===== src/rtl/multiply_unit.sv =====
// +--------------------------------------------------------------------------+
// | multiply_unit : iterative radix-2 shift-add multiplier (MUL/MLA, xMULL/xMLAL)
// | Optional macro MULTIPLY_UNIT_EARLY_TERM_EN stops RUN after top bit of |b|.
// | Revision: 1.0
// +--------------------------------------------------------------------------+
`timescale 1ns/1ps
`default_nettype none

module multiply_unit #(
  parameter int WIDTH = 32
) (
  input  logic                 clk,
  input  logic                 reset_n,
  input  logic                 start,
  input  logic                 flush,
  input  logic                 long_mul,
  input  logic                 is_signed,
  input  logic                 accumulate,
  input  logic [WIDTH-1:0]     a,
  input  logic [WIDTH-1:0]     b,
  input  logic [2*WIDTH-1:0]   acc,
  output logic                 busy,
  output logic                 done,
  output logic [2*WIDTH-1:0]   result,
  output logic                 flag_n,
  output logic                 flag_z
);

  localparam logic [1:0] S_IDLE = 2'd0;
  localparam logic [1:0] S_RUN  = 2'd1;
  localparam logic [1:0] S_DONE = 2'd2;

  logic [1:0]           r_state;
  logic [1:0]           w_state_nxt;
  logic [2*WIDTH-1:0]   r_mcand;
  logic [WIDTH-1:0]     r_mplier;
  logic [2*WIDTH-1:0]   r_prod;
  logic [2*WIDTH-1:0]   r_acc;
  logic                 r_long;
  logic                 r_neg;
  logic [2*WIDTH-1:0]   r_result;
  logic                 r_flag_n;
  logic                 r_flag_z;

  logic                 w_accept;
  logic                 w_last;
  logic                 w_sgn_op;
  logic [WIDTH-1:0]     w_abs_a;
  logic [WIDTH-1:0]     w_abs_b;
  logic [2*WIDTH-1:0]   w_prod_next;
  logic [2*WIDTH-1:0]   w_sgn_prod;
  logic [2*WIDTH-1:0]   w_sum;
  logic [2*WIDTH-1:0]   w_res;
  logic                 w_res_n;
  logic                 w_res_z;

  assign w_accept = (r_state == S_IDLE) && start && !flush;
  assign w_sgn_op = long_mul && is_signed;
  assign w_abs_a  = (w_sgn_op && a[WIDTH-1]) ? -a : a;
  assign w_abs_b  = (w_sgn_op && b[WIDTH-1]) ? -b : b;

`ifdef MULTIPLY_UNIT_EARLY_TERM_EN
  // Last iteration once no set multiplier bits remain above the current one.
  assign w_last = (r_mplier[WIDTH-1:1] == '0);
`else
  localparam int CNT_W = $clog2(WIDTH + 1);
  localparam logic [CNT_W-1:0] CNT_LAST = CNT_W'(WIDTH - 1);
  logic [CNT_W-1:0] r_cnt;
  assign w_last = (r_cnt == CNT_LAST);
`endif

  assign w_prod_next = r_prod + (r_mplier[0] ? r_mcand : '0);
  assign w_sgn_prod  = r_neg ? -w_prod_next : w_prod_next;
  assign w_sum       = w_sgn_prod + r_acc;
  assign w_res       = r_long ? w_sum : {{WIDTH{1'b0}}, w_sum[WIDTH-1:0]};
  assign w_res_n     = r_long ? w_sum[2*WIDTH-1] : w_sum[WIDTH-1];
  assign w_res_z     = r_long ? (w_sum == '0) : (w_sum[WIDTH-1:0] == '0);

  // State register
  always_ff @(posedge clk or negedge reset_n) begin
    if (!reset_n) r_state <= S_IDLE;
    else          r_state <= w_state_nxt;
  end

  // Next-state logic
  always_comb begin
    w_state_nxt = r_state;
    case (r_state)
      S_IDLE:  if (w_accept) w_state_nxt = S_RUN;
      S_RUN: begin
        if (flush)       w_state_nxt = S_IDLE;
        else if (w_last) w_state_nxt = S_DONE;
      end
      S_DONE:  w_state_nxt = S_IDLE;
      default: w_state_nxt = S_IDLE;
    endcase
  end

  // Output logic
  always_comb begin
    busy = 1'b0;
    done = 1'b0;
    case (r_state)
      S_RUN:   busy = 1'b1;
      S_DONE: begin
        busy = 1'b1;
        done = 1'b1;
      end
      default: ;
    endcase
  end

  always_ff @(posedge clk or negedge reset_n) begin
    if (!reset_n) begin
      r_mcand  <= '0;
      r_mplier <= '0;
      r_prod   <= '0;
      r_acc    <= '0;
      r_long   <= 1'b0;
      r_neg    <= 1'b0;
      r_result <= '0;
      r_flag_n <= 1'b0;
      r_flag_z <= 1'b0;
`ifndef MULTIPLY_UNIT_EARLY_TERM_EN
      r_cnt    <= '0;
`endif
    end else if (w_accept) begin
      r_mcand  <= {{WIDTH{1'b0}}, w_abs_a};
      r_mplier <= w_abs_b;
      r_prod   <= '0;
      r_acc    <= accumulate ? acc : '0;
      r_long   <= long_mul;
      r_neg    <= w_sgn_op & (a[WIDTH-1] ^ b[WIDTH-1]);
`ifndef MULTIPLY_UNIT_EARLY_TERM_EN
      r_cnt    <= '0;
`endif
    end else if ((r_state == S_RUN) && !flush) begin
      r_prod   <= w_prod_next;
      r_mcand  <= r_mcand << 1;
      r_mplier <= r_mplier >> 1;
`ifndef MULTIPLY_UNIT_EARLY_TERM_EN
      r_cnt    <= r_cnt + CNT_W'(1);
`endif
      // Result and flags only change on the RUN -> DONE transition.
      if (w_last) begin
        r_result <= w_res;
        r_flag_n <= w_res_n;
        r_flag_z <= w_res_z;
      end
    end
  end

  assign result = r_result;
  assign flag_n = r_flag_n;
  assign flag_z = r_flag_z;

endmodule

`default_nettype wire


===== config.mk =====
export PLATFORM = ihp-sg13g2
export DESIGN_NAME = multiply_unit
export DESIGN_NICKNAME = d
export VERILOG_FILES = /design/src/rtl/multiply_unit.sv
export SDC_FILE = /design/constraint.sdc
export NUM_CORES = 1
export LEC_CHECK = 0
export ABC_AREA = 1
export BUFFER_PORTS_ARGS = -buffer_cell sg13g2_buf_2
export CAP_MARGIN = 10
export CORE_AREA = 18 18 288 291
export CTS_BUF_LIST = sg13g2_buf_4 sg13g2_buf_8 sg13g2_buf_16
export CTS_CLUSTER_DIAMETER = 150
export CTS_CLUSTER_SIZE = 8
export DETAILED_ROUTE_END_ITERATION = 6
export DIE_AREA = 0 0 306 309
export PLACE_DENSITY = 0.75
export SLEW_MARGIN = 20
export SYNTH_ARGS = -nofsm -noshare
export SYNTH_HDL_FRONTEND = slang
export SYNTH_SLANG_ARGS = --single-unit

===== constraint.sdc =====
create_clock -name clk -period 4.9 [get_ports clk]
set_input_delay 0.245 -clock clk [delete_from_list [all_inputs] [get_ports clk]]
set_output_delay 0.245 -clock clk [all_outputs]
set_load 0.02 [all_outputs]

Word level (Yosys, flattened, before mapping)
Index checks and enable logic that the tools add are counted.
{ "classes": {"muxes": 22, "eq_ne": 5, "bitwise": 3, "add_sub_neg": 6, "n_reduce_logical": 14} }
{ "op_table": {"columns": ["operator", "n"], "rows": [
  ["64-bit two-way mux", 8],
  ["64-bit adder", 2],
  ["32-bit two-way mux", 4],
  ["64-bit zero test", 1],
  ["32-bit negation", 2],
  ["64-bit negation", 1],
  ["32-bit zero test", 1],
  ["6-bit two-way mux", 2],
  ["6-bit by 1-bit adder with 6-bit output, second input constant", 1],
  ["6-bit by 5-bit == test with 1-bit output, second input constant", 1],
  ["1-bit logical AND", 6],
  ["2-bit two-way mux", 3],
  ["1-bit two-way mux", 4],
  ["2-bit case mux with 2 select lines", 1],
  ["3-bit inequality test, second input constant", 1],
  ["3-bit AND reduction", 1],
  ["2-bit by 1-bit == test with 1-bit output, second input constant", 1],
  ["2-bit == test, second input constant", 1],
  ["2-bit zero test", 1],
  ["2-bit inequality test, second input constant", 1],
  ["2-bit AND reduction", 1],
  ["2-bit nonzero test", 1],
  ["2-bit OR reduction", 1],
  ["1-bit bitwise AND", 1],
  ["other kinds (3)", 3]
]} }
{ "totals": {"out_inout_bits": 68, "wordCells": 61, "input_bits": 135, "ff_bits": 300} }

Longest topological paths before layout
Gate-level depths: netlist (run 1).
{ "depth": {"ltp_word": 7, "depth_mapped": 79, "depth_no_buf": 77} }

Worst setup path after synthesis (run 1)
Ideal clock, no wire load.
{ "synth_timing": {"kind": "register to register", "from": "reg r_mplier[0]", "to": "reg r_result[63] (netlist: result[63])", "n_path_buf": 3, "period_less_slack_ps": 5337, "setup_ps": 127, "path_slack_ps": -437, "required_time_ps": 4773, "stages_incl_launch_ff": 67, "t_arrival_ps": 5209, "cell_sequence": "dfrbpq_1 > buf_8 > nand3_1 > buf_4 > o21ai_1 > nand2_2 > nand2_2 > nand2_2 > nand2_1 > nand2_1 > inv_2 > nand2_2 > nand2b_2 > nor2_2 > nand2_2 > nor2_2 > nor2b_2 > nand2_2 > [31 not listed] > nor2_2 > nand2_2 > nand2_1 > xnor2_1 > nor2_2 > nand2b_2 > nor2_1 > nand2_1 > nand2_1 > nand2_2 > nand2_2 > nand3_1 > nand2_2 > nand2_2 > nand2b_1 > nand3_1 > nand2b_2 > o21ai_1"} }
{ "synth_between": {"elab_chain_cells": 6} }
{ "synth_lines": {"columns": ["item", "line_no", "rtl"], "rows": [
  ["from (decl)", "36", "logic [WIDTH-1:0] r_mplier;"],
  ["from (signal assigned)", "129", "r_mplier <= w_abs_b;"],
  ["from (signal assigned)", "140", "r_mplier <= r_mplier >> 1;"],
  ["64-bit two-way mux *", "72", "assign w_prod_next = r_prod + (r_mplier[0] ? r_mcand : '0);"],
  ["64-bit adder *", "72", null],
  ["64-bit negation", "73", "assign w_sgn_prod = r_neg ? -w_prod_next : w_prod_next;"],
  ["64-bit two-way mux *", "73", null],
  ["64-bit adder *", "74", "assign w_sum = w_sgn_prod + r_acc;"],
  ["64-bit two-way mux *", "75", "assign w_res = r_long ? w_sum : {{WIDTH{1'b0}}, w_sum[WIDTH-1:0]};"],
  ["to (signal assigned)", "146", "r_result <= w_res;"],
  ["to (decl)", "41", "logic [2*WIDTH-1:0] r_result;"]
]} }
Mark *: on every way between the ends. The rest lies on a longest branch, timed or not.
A chain may end at the register's enable or synchronous reset.

Worst setup path after layout (run 1)
Ends and elaborated chain as after synthesis.

==> results_dict.tcl, run 1 <==
set metrics [dict create \
    layout.nets 3940 \
    post-route-util 0.6392 \
    vdd_drop_max_uv 5720 \
    drv_fanout 0 \
    p_clk_frac 0.239 \
    initial_core_util 0.5167 \
    synth-simple-area-share 0.3041 \
    die-width_um 306 \
    root_buffer "buf_8" \
    coreArea_um2 72400 \
    fin_skew_ns 0.008270 \
    synth_xor_area_frac 0.07334 \
    netlist_area_um2 37410 \
    fmax_ghz 0.1726 \
    cts_sinks 300 \
    worstSetupEndpointType "flop" \
    max_cap_viol_count 0 \
    synthCells 2965 \
    synth_cell_types 33 \
    gp_congestion 0.5301 \
    final_cell_mix "707 x buf_1, 467 x nand2_1, 357 x inv_1" \
    synth_comb_area_leader "simple AND/OR/NAND/NOR gates" \
    taps 0 \
    synth.mux.area_fraction 0.004365 \
    detailed_place_hpwl_um 68540 \
    cts_hold_buf 0 \
    synth-seq-area-share 0.3929 \
    p_sw_frac 0.2844 \
    synth_ff_type "dfrbpq_1" \
    area_delta_synth_final_pct 23.70 \
    grt_overflow 0 \
    io_buffers 202 \
    cp_slowest_cell "dfrbpq_2" \
    pin_count 203 \
    finalWorstSetupSlack_ns -0.8954 \
    drt_first_iter_violations 1258 \
    power_density_nw_per_um2 186.1 \
    critPathMaxFanout 6 \
    wl_metal2_um 44270 \
    cp_slowest_stage_delay_ns 0.23 \
    synth_compound_area_frac 0.1428 \
    finalHoldViolCount 0 \
    avgViaCountPerCell 5.817 \
    clk_pin_slew_ns 0.03 \
    drc 0 \
    fin_crit_sh 1.183 \
    drive_gt1_frac 0.1437 \
    r2r-end "result[63]$_DFFE_PN0P_" \
    rsz0062_at_grt "yes" \
    final-seq-area_um2 14710 \
    track_usage 0.1143 \
    n_antenna_cell 0 \
    startpoint "r_mplier[0]$_DFFE_PN0P_" \
    slew_headroom 0.7885 \
    grt_pass1_vias 21180 \
    internal_power_uw 6161 \
    p_switching_uw 2450 \
    vias 22140 \
    maxSlewViolCount 0 \
    power_leakage_uw 1.893 \
    postSynthAreaPerCell_um2 12.62 \
    multi_input_area_um2 20310 \
    antenna_found_initial 0 \
    cts_tree "built" \
    worstPathArrival_ns 5.98 \
    wl_per_cell_um 22.49 \
    die_area_um2 94550 \
    wl_metal4_um 4395 \
    postRouteWirelength_um 85610 \
    startpoint_type "flop" \
    routed-wl-metal3_um 36940 \
    reg2reg_depth 66 \
    die_height_um 309 \
    min-delay-path-class "in -> reg" \
    p_seq_frac 0.451 \
    drtAntennaViolNets 0 \
    r2r_start "r_mplier[0]$_DFFE_PN0P_" \
    yosysWarningCount 1 \
    crit_type "reg -> reg" \
    insertion_delay_ns 0.32 \
    htreeDepth 3 \
    cts_made_buffers 47 \
    worst_pin_slew_ns 0.5303 \
    pwr-share-comb 0.310 \
    fill_cells 3801 \
    status "finished, violations left" \
    synth-seq-cells 300 \
    crit_top_cell "nand2_2" \
    p_total_uw 8613 \
    dr.pass1.iters 4 \
    post-route-min-period_ns 5.795 \
    critPathCapture "result[63]$_DFFE_PN0P_" \
    cts_buffer_depth 3 \
    setup_violations 19 \
    final_common_cell "buf_1" \
    tns_ns -9.134 \
    violations "negative setup slack" \
    syn_nets 3100 \
    required_ns 5.09 \
    grt_pass1_wl_um 132600 \
    num_rows 71 \
    grt_start_max_net_pins 9 \
    rrSetupSlack_ns -0.90 \
]
-- area by class of cell --
type                            count  share of cell area
Timing Repair Buffer              935              0.1563
Inverter                          363             0.04293
Sequential cell                   300              0.3178
Clock inverter                      1           0.0002353
Multi-Input combinational cell   2158              0.4389
Clock buffer                       49             0.04380
-- Yosys cell counts (4+ instances only) --
cell type / n / share of area
a21o_1: 5 / 0.0017
a21oi_1: 179 / 0.043
a22oi_1: 51 / 0.015
and2_1: 26 / 0.0063
and3_1: 19 / 0.0065
buf_1: 135 / 0.026
buf_2: 4 / 0.00097
dfrbpq_1: 300 / 0.39
inv_1: 360 / 0.052
mux2_1: 9 / 0.0044
nand2_1: 611 / 0.12
nand2_2: 51 / 0.015
nand2b_1: 71 / 0.017
nand3_1: 216 / 0.052
nand3b_1: 13 / 0.0044
nand4_1: 5 / 0.0015
nor2_1: 230 / 0.045
nor2_2: 15 / 0.0044
nor2b_1: 32 / 0.0078
nor3_1: 76 / 0.018
nor3_2: 7 / 0.0031
o21ai_1: 337 / 0.082
or2_1: 4 / 0.00097
xnor2_1: 133 / 0.052
xor2_1: 56 / 0.022
-- how the worst min path moves through the flow --
stage	from	to	slack [ns]	cells after the start
after global routing	acc[38]	r_acc[38]$_DFFE_PN0P_	0.05	3
after detailed placement	r_mcand[43]$_DFFE_PN0P_	r_mcand[43]$_DFFE_PN0P_	0.28	2
final	acc[6]	r_acc[6]$_DFFE_PN0P_	0.1	3
after floorplan	r_prod[9]$_DFFE_PN0P_	r_prod[9]$_DFFE_PN0P_	0.27	2
after CTS	acc[9]	r_acc[9]$_DFFE_PN0P_	0.06	3
after global placement	result[56]$_DFFE_PN0P_	result[56]$_DFFE_PN0P_	0.28	2
-- worst max-delay path, delay by kind of cell (launching register included) --
kind | cells | cell delay (ns)
XOR/XNOR | 2 | 0.25
AND/OR/NAND/NOR | 56 | 4.41
flip-flops | 1 | 0.23
buffers and inverters | 4 | 0.39
AO/OA/AOI/OAI | 4 | 0.37
-- state kept, by name (all words and copies together) (netlist names) --
name and count:
flag_n 1, flag_z 1, r_acc 64, r_cnt 6, r_long 1, r_mcand 64
r_mplier 32, r_neg 1, r_prod 64, r_state 2, result 64
-- through the flow --
stage          setup slack, ns  cells  hold WS (ns)  instance area [µm²]
6_report               -0.8954   3806       0.09531                46270
3_3_place_gp           -0.6450   3687        0.2785                43030
5_1_grt                 -1.408   3806       0.04845                46270
4_1_cts                -0.7391   3778       0.06299                45550
2_1_floorplan          -0.3875   2965        0.2678                37460
3_5_place_dp           -0.9312   3687        0.2813                43030
-- cells by family after synthesis --
group	count (synthesis)
AO/OA/AOI/OAI	575
XOR/XNOR	189
buffers and inverters	507
flip-flops	300
multiplexers	9
AND/OR/NAND/NOR	1385
-- per-layer routing --
layer,GRT usage,share of wire
Metal5,0,0
Metal2,0.2851,0.52
Metal3,0.1796,0.43
Metal4,0.003913,0.051
-- power groups by stage --
| stage | sequential [µW] | clock [µW] | combinational, µW |
|---|---|---|---|
| 3_5_place_dp | 3900 | 0 | 2530 |
| 4_1_cts | 3880 | 2070 | 2570 |
| 3_3_place_gp | 3890 | 0 | 2450 |
| 5_1_grt | 3900 | 2160 | 2970 |
| 2_1_floorplan | 3850 | 0 | 1530 |
| 6_report | 3880 | 2060 | 2670 |
-- what timing repair did --
action                                  CTS  global route
setup buffers                            42            43
gates cloned                              0             0
pin swaps                                14            47
gates resized for setup                  45           147
endpoints found under the setup margin   21            36
Note: power is estimated with default switching activity, not from simulation.
==> run 2, diff against run 1 <==
==> constraint.sdc (replaced) <==
create_clock -name clk -period 4.9 [get_ports clk]
set_input_delay 1.47 -clock clk [delete_from_list [all_inputs] [get_ports clk]]
set_output_delay 1.47 -clock clk [all_outputs]
set_load 0.02 [all_outputs]
==> results_dict.tcl, run 2 (synthesis gave the netlist of run 1 again) <==
set metrics [dict create \
    status "finished, violations left" \
    violations "negative setup slack" \
    min_from "result[42]$_DFFE_PN0P_" \
    coreArea_um2 72400 \
    die-width_um 306 \
    cts_buffer_depth 3 \
    die_area_um2 94550 \
    worstSetupEndpointType "flop" \
    placed_area_um2 43120 \
    final_cell_mix "757 x buf_1, 434 x nand2_1, 356 x inv_1" \
    clk_pin_slew_ns 0.03 \
    cp.buffers_inverters 7 \
    min_to "result[42]$_DFFE_PN0P_" \
    finalHoldViolCount 0 \
    finalWorstSetupSlack_ns -0.9983 \
    worstPathArrival_ns 6.09 \
    cts_made_buffers 47 \
    power_density_nw_per_um2 185.9 \
    tns_ns -10.86 \
    p_sw_frac 0.2878 \
    required_ns 5.09 \
    p_seq_frac 0.445 \
    drt_first_iter_violations 1351 \
    cp_slowest_stage_delay_ns 0.23 \
    critPathMaxFanout 8 \
    internal_power_uw 6210 \
    io_buffers 202 \
    crit_top_cell "nand2_2" \
    grt_overflow 0 \
    detailed_place_hpwl_um 68330 \
    cts_tree "built" \
    reg2reg_depth 65 \
    wl_metal4_um 4590 \
    pwr-share-comb 0.319 \
    final_area_um2 46930 \
    rrSetupSlack_ns -1.0 \
    taps 0 \
    r2r_start "r_mplier[0]$_DFFE_PN0P_" \
    root_buffer "buf_8" \
    final_common_cell "buf_1" \
    drv_fanout 0 \
    vdd_drop_max_uv 7064 \
    startpoint_type "flop" \
    antenna_found_initial 0 \
    initial_core_util 0.5167 \
    die_height_um 309 \
    crit_type "reg -> reg" \
    grt_pass1_vias 21700 \
    pin_count 203 \
    dr.pass1.iters 5 \
    grt_start_max_net_pins 9 \
    fin_skew_ns 0.01504 \
    htreeDepth 3 \
    post-route-min-period_ns 5.898 \
    layout.nets 3990 \
    gp_congestion 0.5377 \
    r2r-end "flag_z$_DFFE_PN0P_" \
    cp_top_family "simple AND/OR/NAND/NOR gates" \
    track_usage 0.1158 \
    hold-path-cell-count 2 \
    num_rows 71 \
    stdcell_count 3856 \
    max_cap_viol_count 0 \
    multi_input_area_um2 20570 \
    avgViaCountPerCell 5.803 \
    maxSlewViolCount 0 \
    slew_headroom 0.8296 \
    cp_slowest_cell "dfrbpq_2" \
    fin_crit_sh 1.204 \
    p_switching_uw 2510 \
    n_antenna_cell 0 \
    drive_gt1_frac 0.1574 \
    routed-wl-metal3_um 37670 \
    insertion_delay_ns 0.33 \
    wl_metal2_um 45070 \
    power_leakage_uw 1.871 \
    drtAntennaViolNets 0 \
    dp.cells 3701 \
    cts_sinks 300 \
    setup_violations 21 \
    postRouteWirelength_um 87330 \
    fill_cells 3729 \
    p_clk_frac 0.236 \
    final-seq-area_um2 14700 \
    worst_pin_slew_ns 0.4272 \
    rsz0062_at_grt "yes" \
    drc 0 \
    min-delay-path-class "reg -> reg" \
    vias 22380 \
    wl_per_cell_um 22.65 \
    cts_hold_buf 0 \
    grt_pass1_wl_um 134700 \
    fmax_ghz 0.1695 \
    area_delta_synth_final_pct 25.46 \
]
[run 2: what timing repair did]
item	CTS	global route
setup endpoints to repair	20	38
resized for setup	86	169
setup buffers	80	77
pin swaps	25	63
endpoints found under the hold margin	0	0
[run 2: how the worst max path moves through the flow]
stage                            startpoint                      to  slack (ns)  depth (start not counted)
CTS                 r_mplier[0]$_DFFE_PN0P_  result[63]$_DFFE_PN0P_       -0.69                         60
floorplan           r_mplier[0]$_DFFE_PN0P_  result[63]$_DFFE_PN0P_       -0.39                         67
finish              r_mplier[0]$_DFFE_PN0P_      flag_z$_DFFE_PN0P_        -1.0                         65
global route        r_mplier[0]$_DFFE_PN0P_  result[63]$_DFFE_PN0P_       -1.47                         64
detailed placement  r_mplier[0]$_DFFE_PN0P_  result[63]$_DFFE_PN0P_       -0.91                         60
global placement    r_mplier[0]$_DFFE_PN0P_      flag_z$_DFFE_PN0P_       -0.61                         61
[run 2: tightest hold or removal path, cell delays in order, from the launching register on]
cell	delay, ns
dfrbpq_1	0.17
nand2_1	0.04
o21ai_1	0.04
[run 2: power groups by stage]
| stage | Clock [µW] | Sequential, µW | Combinational (µW) |
|---|---|---|---|
| after floorplan | 0 | 3850 | 1530 |
| after global placement | 0 | 3890 | 2450 |
| after detailed placement | 0 | 3900 | 2530 |
| after CTS | 2070 | 3880 | 2610 |
| after global routing | 2160 | 3900 | 3070 |
| final | 2060 | 3880 | 2780 |
[run 2: per-layer routing]
| layer | track usage | up-vias | share of wire |
|---|---|---|---|
| Metal2 | 0.2854 | 10100 | 0.52 |
| Metal3 | 0.1836 | 716 | 0.43 |
| Metal5 | 0 | - | 0 |
| Metal1 | - | 11560 | - |
| Metal4 | 0.005732 | 0 | 0.053 |
[run 2: cell type report]
type / instances / share of cell area
sequential: 300 / 0.3133
clock buffer: 49 / 0.04318
inverter: 363 / 0.04237
timing repair buffer: 985 / 0.1626
multi-input combinational: 2158 / 0.4383
clock inverter: 1 / 0.0002320
[run 2: stage by stage]
| step | setup slack, ns | utilization | total power (µW) | hold WS (ns) |
|---|---|---|---|---|
| 2_1_floorplan | -0.3875 | - | 5389 | 0.2678 |
| 3_3_place_gp | -0.6132 | 0.5956 | 6336 | 0.2788 |
| 3_5_place_dp | -0.9067 | 0.5956 | 6431 | 0.2797 |
| 4_1_cts | -0.6867 | 0.6364 | 8557 | 0.2878 |
| 5_1_grt | -1.473 | 0.6483 | 9132 | 0.3089 |
| 6_report | -0.9983 | 0.6483 | 8723 | 0.2876 |
==> run 3, diff against run 2 <==
Settings changed: SKIP_CTS_REPAIR_TIMING set to 1.
==> results_dict.tcl, run 3 (synthesis gave the netlist of run 1 again) <==
set metrics [dict create \
    status "finished, violations left" \
    violations "negative setup slack" \
    worst_pin_slew_ns 0.4484 \
    initial_core_util 0.5167 \
    critPathMaxFanout 8 \
    postRouteWirelength_um 85710 \
    htreeDepth 3 \
    p_seq_frac 0.449 \
    rsz0062_at_grt "yes" \
    pre_cts_slack_ns -0.9067 \
    num_rows 71 \
    r2r-end "result[63]$_DFFE_PN0P_" \
    maxSlewViolCount 0 \
    fmax_ghz 0.1698 \
    hold-path-cell-count 2 \
    insertion_delay_ns 0.32 \
    root_buffer "buf_8" \
    drtAntennaViolNets 0 \
    p_switching_uw 2471 \
    cp_slowest_stage_delay_ns 0.23 \
    cp_slowest_cell "dfrbpq_2" \
    multi_input_area_um2 20440 \
    startpoint_type "flop" \
    track_usage 0.1123 \
    drc 0 \
    drt_first_iter_violations 1391 \
    dr.pass1.iters 5 \
    cp_top_family "simple AND/OR/NAND/NOR gates" \
    layout.nets 3956 \
    grt_start_max_net_pins 9 \
    finalHoldViolCount 0 \
    vdd_drop_max_uv 9942 \
    fin_crit_sh 1.202 \
    stdcell_count 3822 \
    max_cap_viol_count 0 \
    gp_congestion 0.5377 \
    cts_tree "built" \
    io_buffers 202 \
    pwr-share-comb 0.313 \
    cts_buffer_depth 3 \
    detailed_place_hpwl_um 68330 \
    wl_metal2_um 44400 \
    final_cell_mix "729 x buf_1, 457 x nand2_1, 359 x inv_1" \
    final_area_um2 46490 \
    post-route-util 0.6421 \
    grt_pass1_vias 21260 \
    final-seq-area_um2 14700 \
    clk_pin_slew_ns 0.03 \
    routed-wl-metal3_um 37300 \
    worstSetupEndpointType "flop" \
    vias 22120 \
    taps 0 \
    dp.cells 3701 \
    worstPathArrival_ns 6.07 \
    pin_count 203 \
    antenna_found_initial 0 \
    drv_fanout 0 \
    crit_top_cell "nand2_2" \
    min-delay-path-class "reg -> reg" \
    p_clk_frac 0.239 \
    wl_metal4_um 4007 \
    finalWorstSetupSlack_ns -0.9900 \
    area_delta_synth_final_pct 24.27 \
    final_common_cell "buf_1" \
    rrSetupSlack_ns -0.99 \
    cp.buffers_inverters 5 \
    internal_power_uw 6170 \
    wl_per_cell_um 22.42 \
    power_density_nw_per_um2 185.9 \
    coreArea_um2 72400 \
    setup_violations 20 \
    avgViaCountPerCell 5.788 \
    power_leakage_uw 1.879 \
    crit_type "reg -> reg" \
    required_ns 5.08 \
    cts_sinks 300 \
    min_from "result[36]$_DFFE_PN0P_" \
    grt_overflow 0 \
    n_antenna_cell 0 \
    slew_headroom 0.8212 \
    r2r_start "r_mplier[0]$_DFFE_PN0P_" \
    p_sw_frac 0.2859 \
    grt_pass1_wl_um 130700 \
    die_area_um2 94550 \
    cts_made_buffers 47 \
    reg2reg_depth 62 \
    die-width_um 306 \
    drive_gt1_frac 0.1478 \
    min_to "result[36]$_DFFE_PN0P_" \
    post-route-min-period_ns 5.890 \
    fill_cells 3807 \
    placed_area_um2 43120 \
    die_height_um 309 \
    fin_skew_ns 0.01175 \
]
[run 3: cell types whose count changed in the layout (fill, tap and decap cells not counted), moves of 4 or more]
cell,before,now
buf_1,757,729
nand2_1,434,457
nand2_2,228,205
nor2_1,207,211
nor2_2,38,34
[run 3: worst max path at each step]
stage | from | end | slack (ns) | cells past startpoint
3_3_place_gp | r_mplier[0]$_DFFE_PN0P_ | flag_z$_DFFE_PN0P_ | -0.61 | 61
3_5_place_dp | r_mplier[0]$_DFFE_PN0P_ | result[63]$_DFFE_PN0P_ | -0.91 | 60
2_1_floorplan | r_mplier[0]$_DFFE_PN0P_ | result[63]$_DFFE_PN0P_ | -0.39 | 67
6_report | r_mplier[0]$_DFFE_PN0P_ | result[63]$_DFFE_PN0P_ | -0.99 | 62
5_1_grt | r_mplier[0]$_DFFE_PN0P_ | result[63]$_DFFE_PN0P_ | -1.49 | 62
4_1_cts | r_mplier[0]$_DFFE_PN0P_ | result[63]$_DFFE_PN0P_ | -0.94 | 60
[run 3: power groups by stage]
stage | Sequential (µW) | Clock, µW | Combinational [µW]
detailed placement | 3900 | 0 | 2530
CTS | 3870 | 2070 | 2550
global placement | 3890 | 0 | 2450
floorplan | 3850 | 0 | 1530
global route | 3900 | 2160 | 2990
finish | 3880 | 2060 | 2700
[run 3: through the flow]
step	TNS (ns)	hold slack (ns)	total power (µW)
after global routing	-20.92	0.3089	9045
after global placement	-4.765	0.2788	6336
after CTS	-9.146	0.2878	8488
final	-10.26	0.2872	8643
after floorplan	-2.166	0.2678	5389
after detailed placement	-9.004	0.2797	6431
[run 3: layout make-up]
class                      count  share of cell area
clock inverter                 1           0.0002342
clock buffer                  49             0.04359
inverter                     363             0.04266
multi-input combinational   2158              0.4397
sequential                   300              0.3162
timing repair buffer         951              0.1576
[run 3: layer usage]
metal | up-vias | global-route usage | share of wire
Metal1 | 11500 | - | -
Metal4 | 0 | 0.004595 | 0.047
Metal3 | 629 | 0.1815 | 0.44
Metal5 | - | 0 | 0
Metal2 | 9997 | 0.2729 | 0.52
[run 3: tightest hold or removal path, stage by stage, from the launching register on]
cell,delay [ns]
dfrbpq_1,0.17
nand2_1,0.04
o21ai_1,0.04
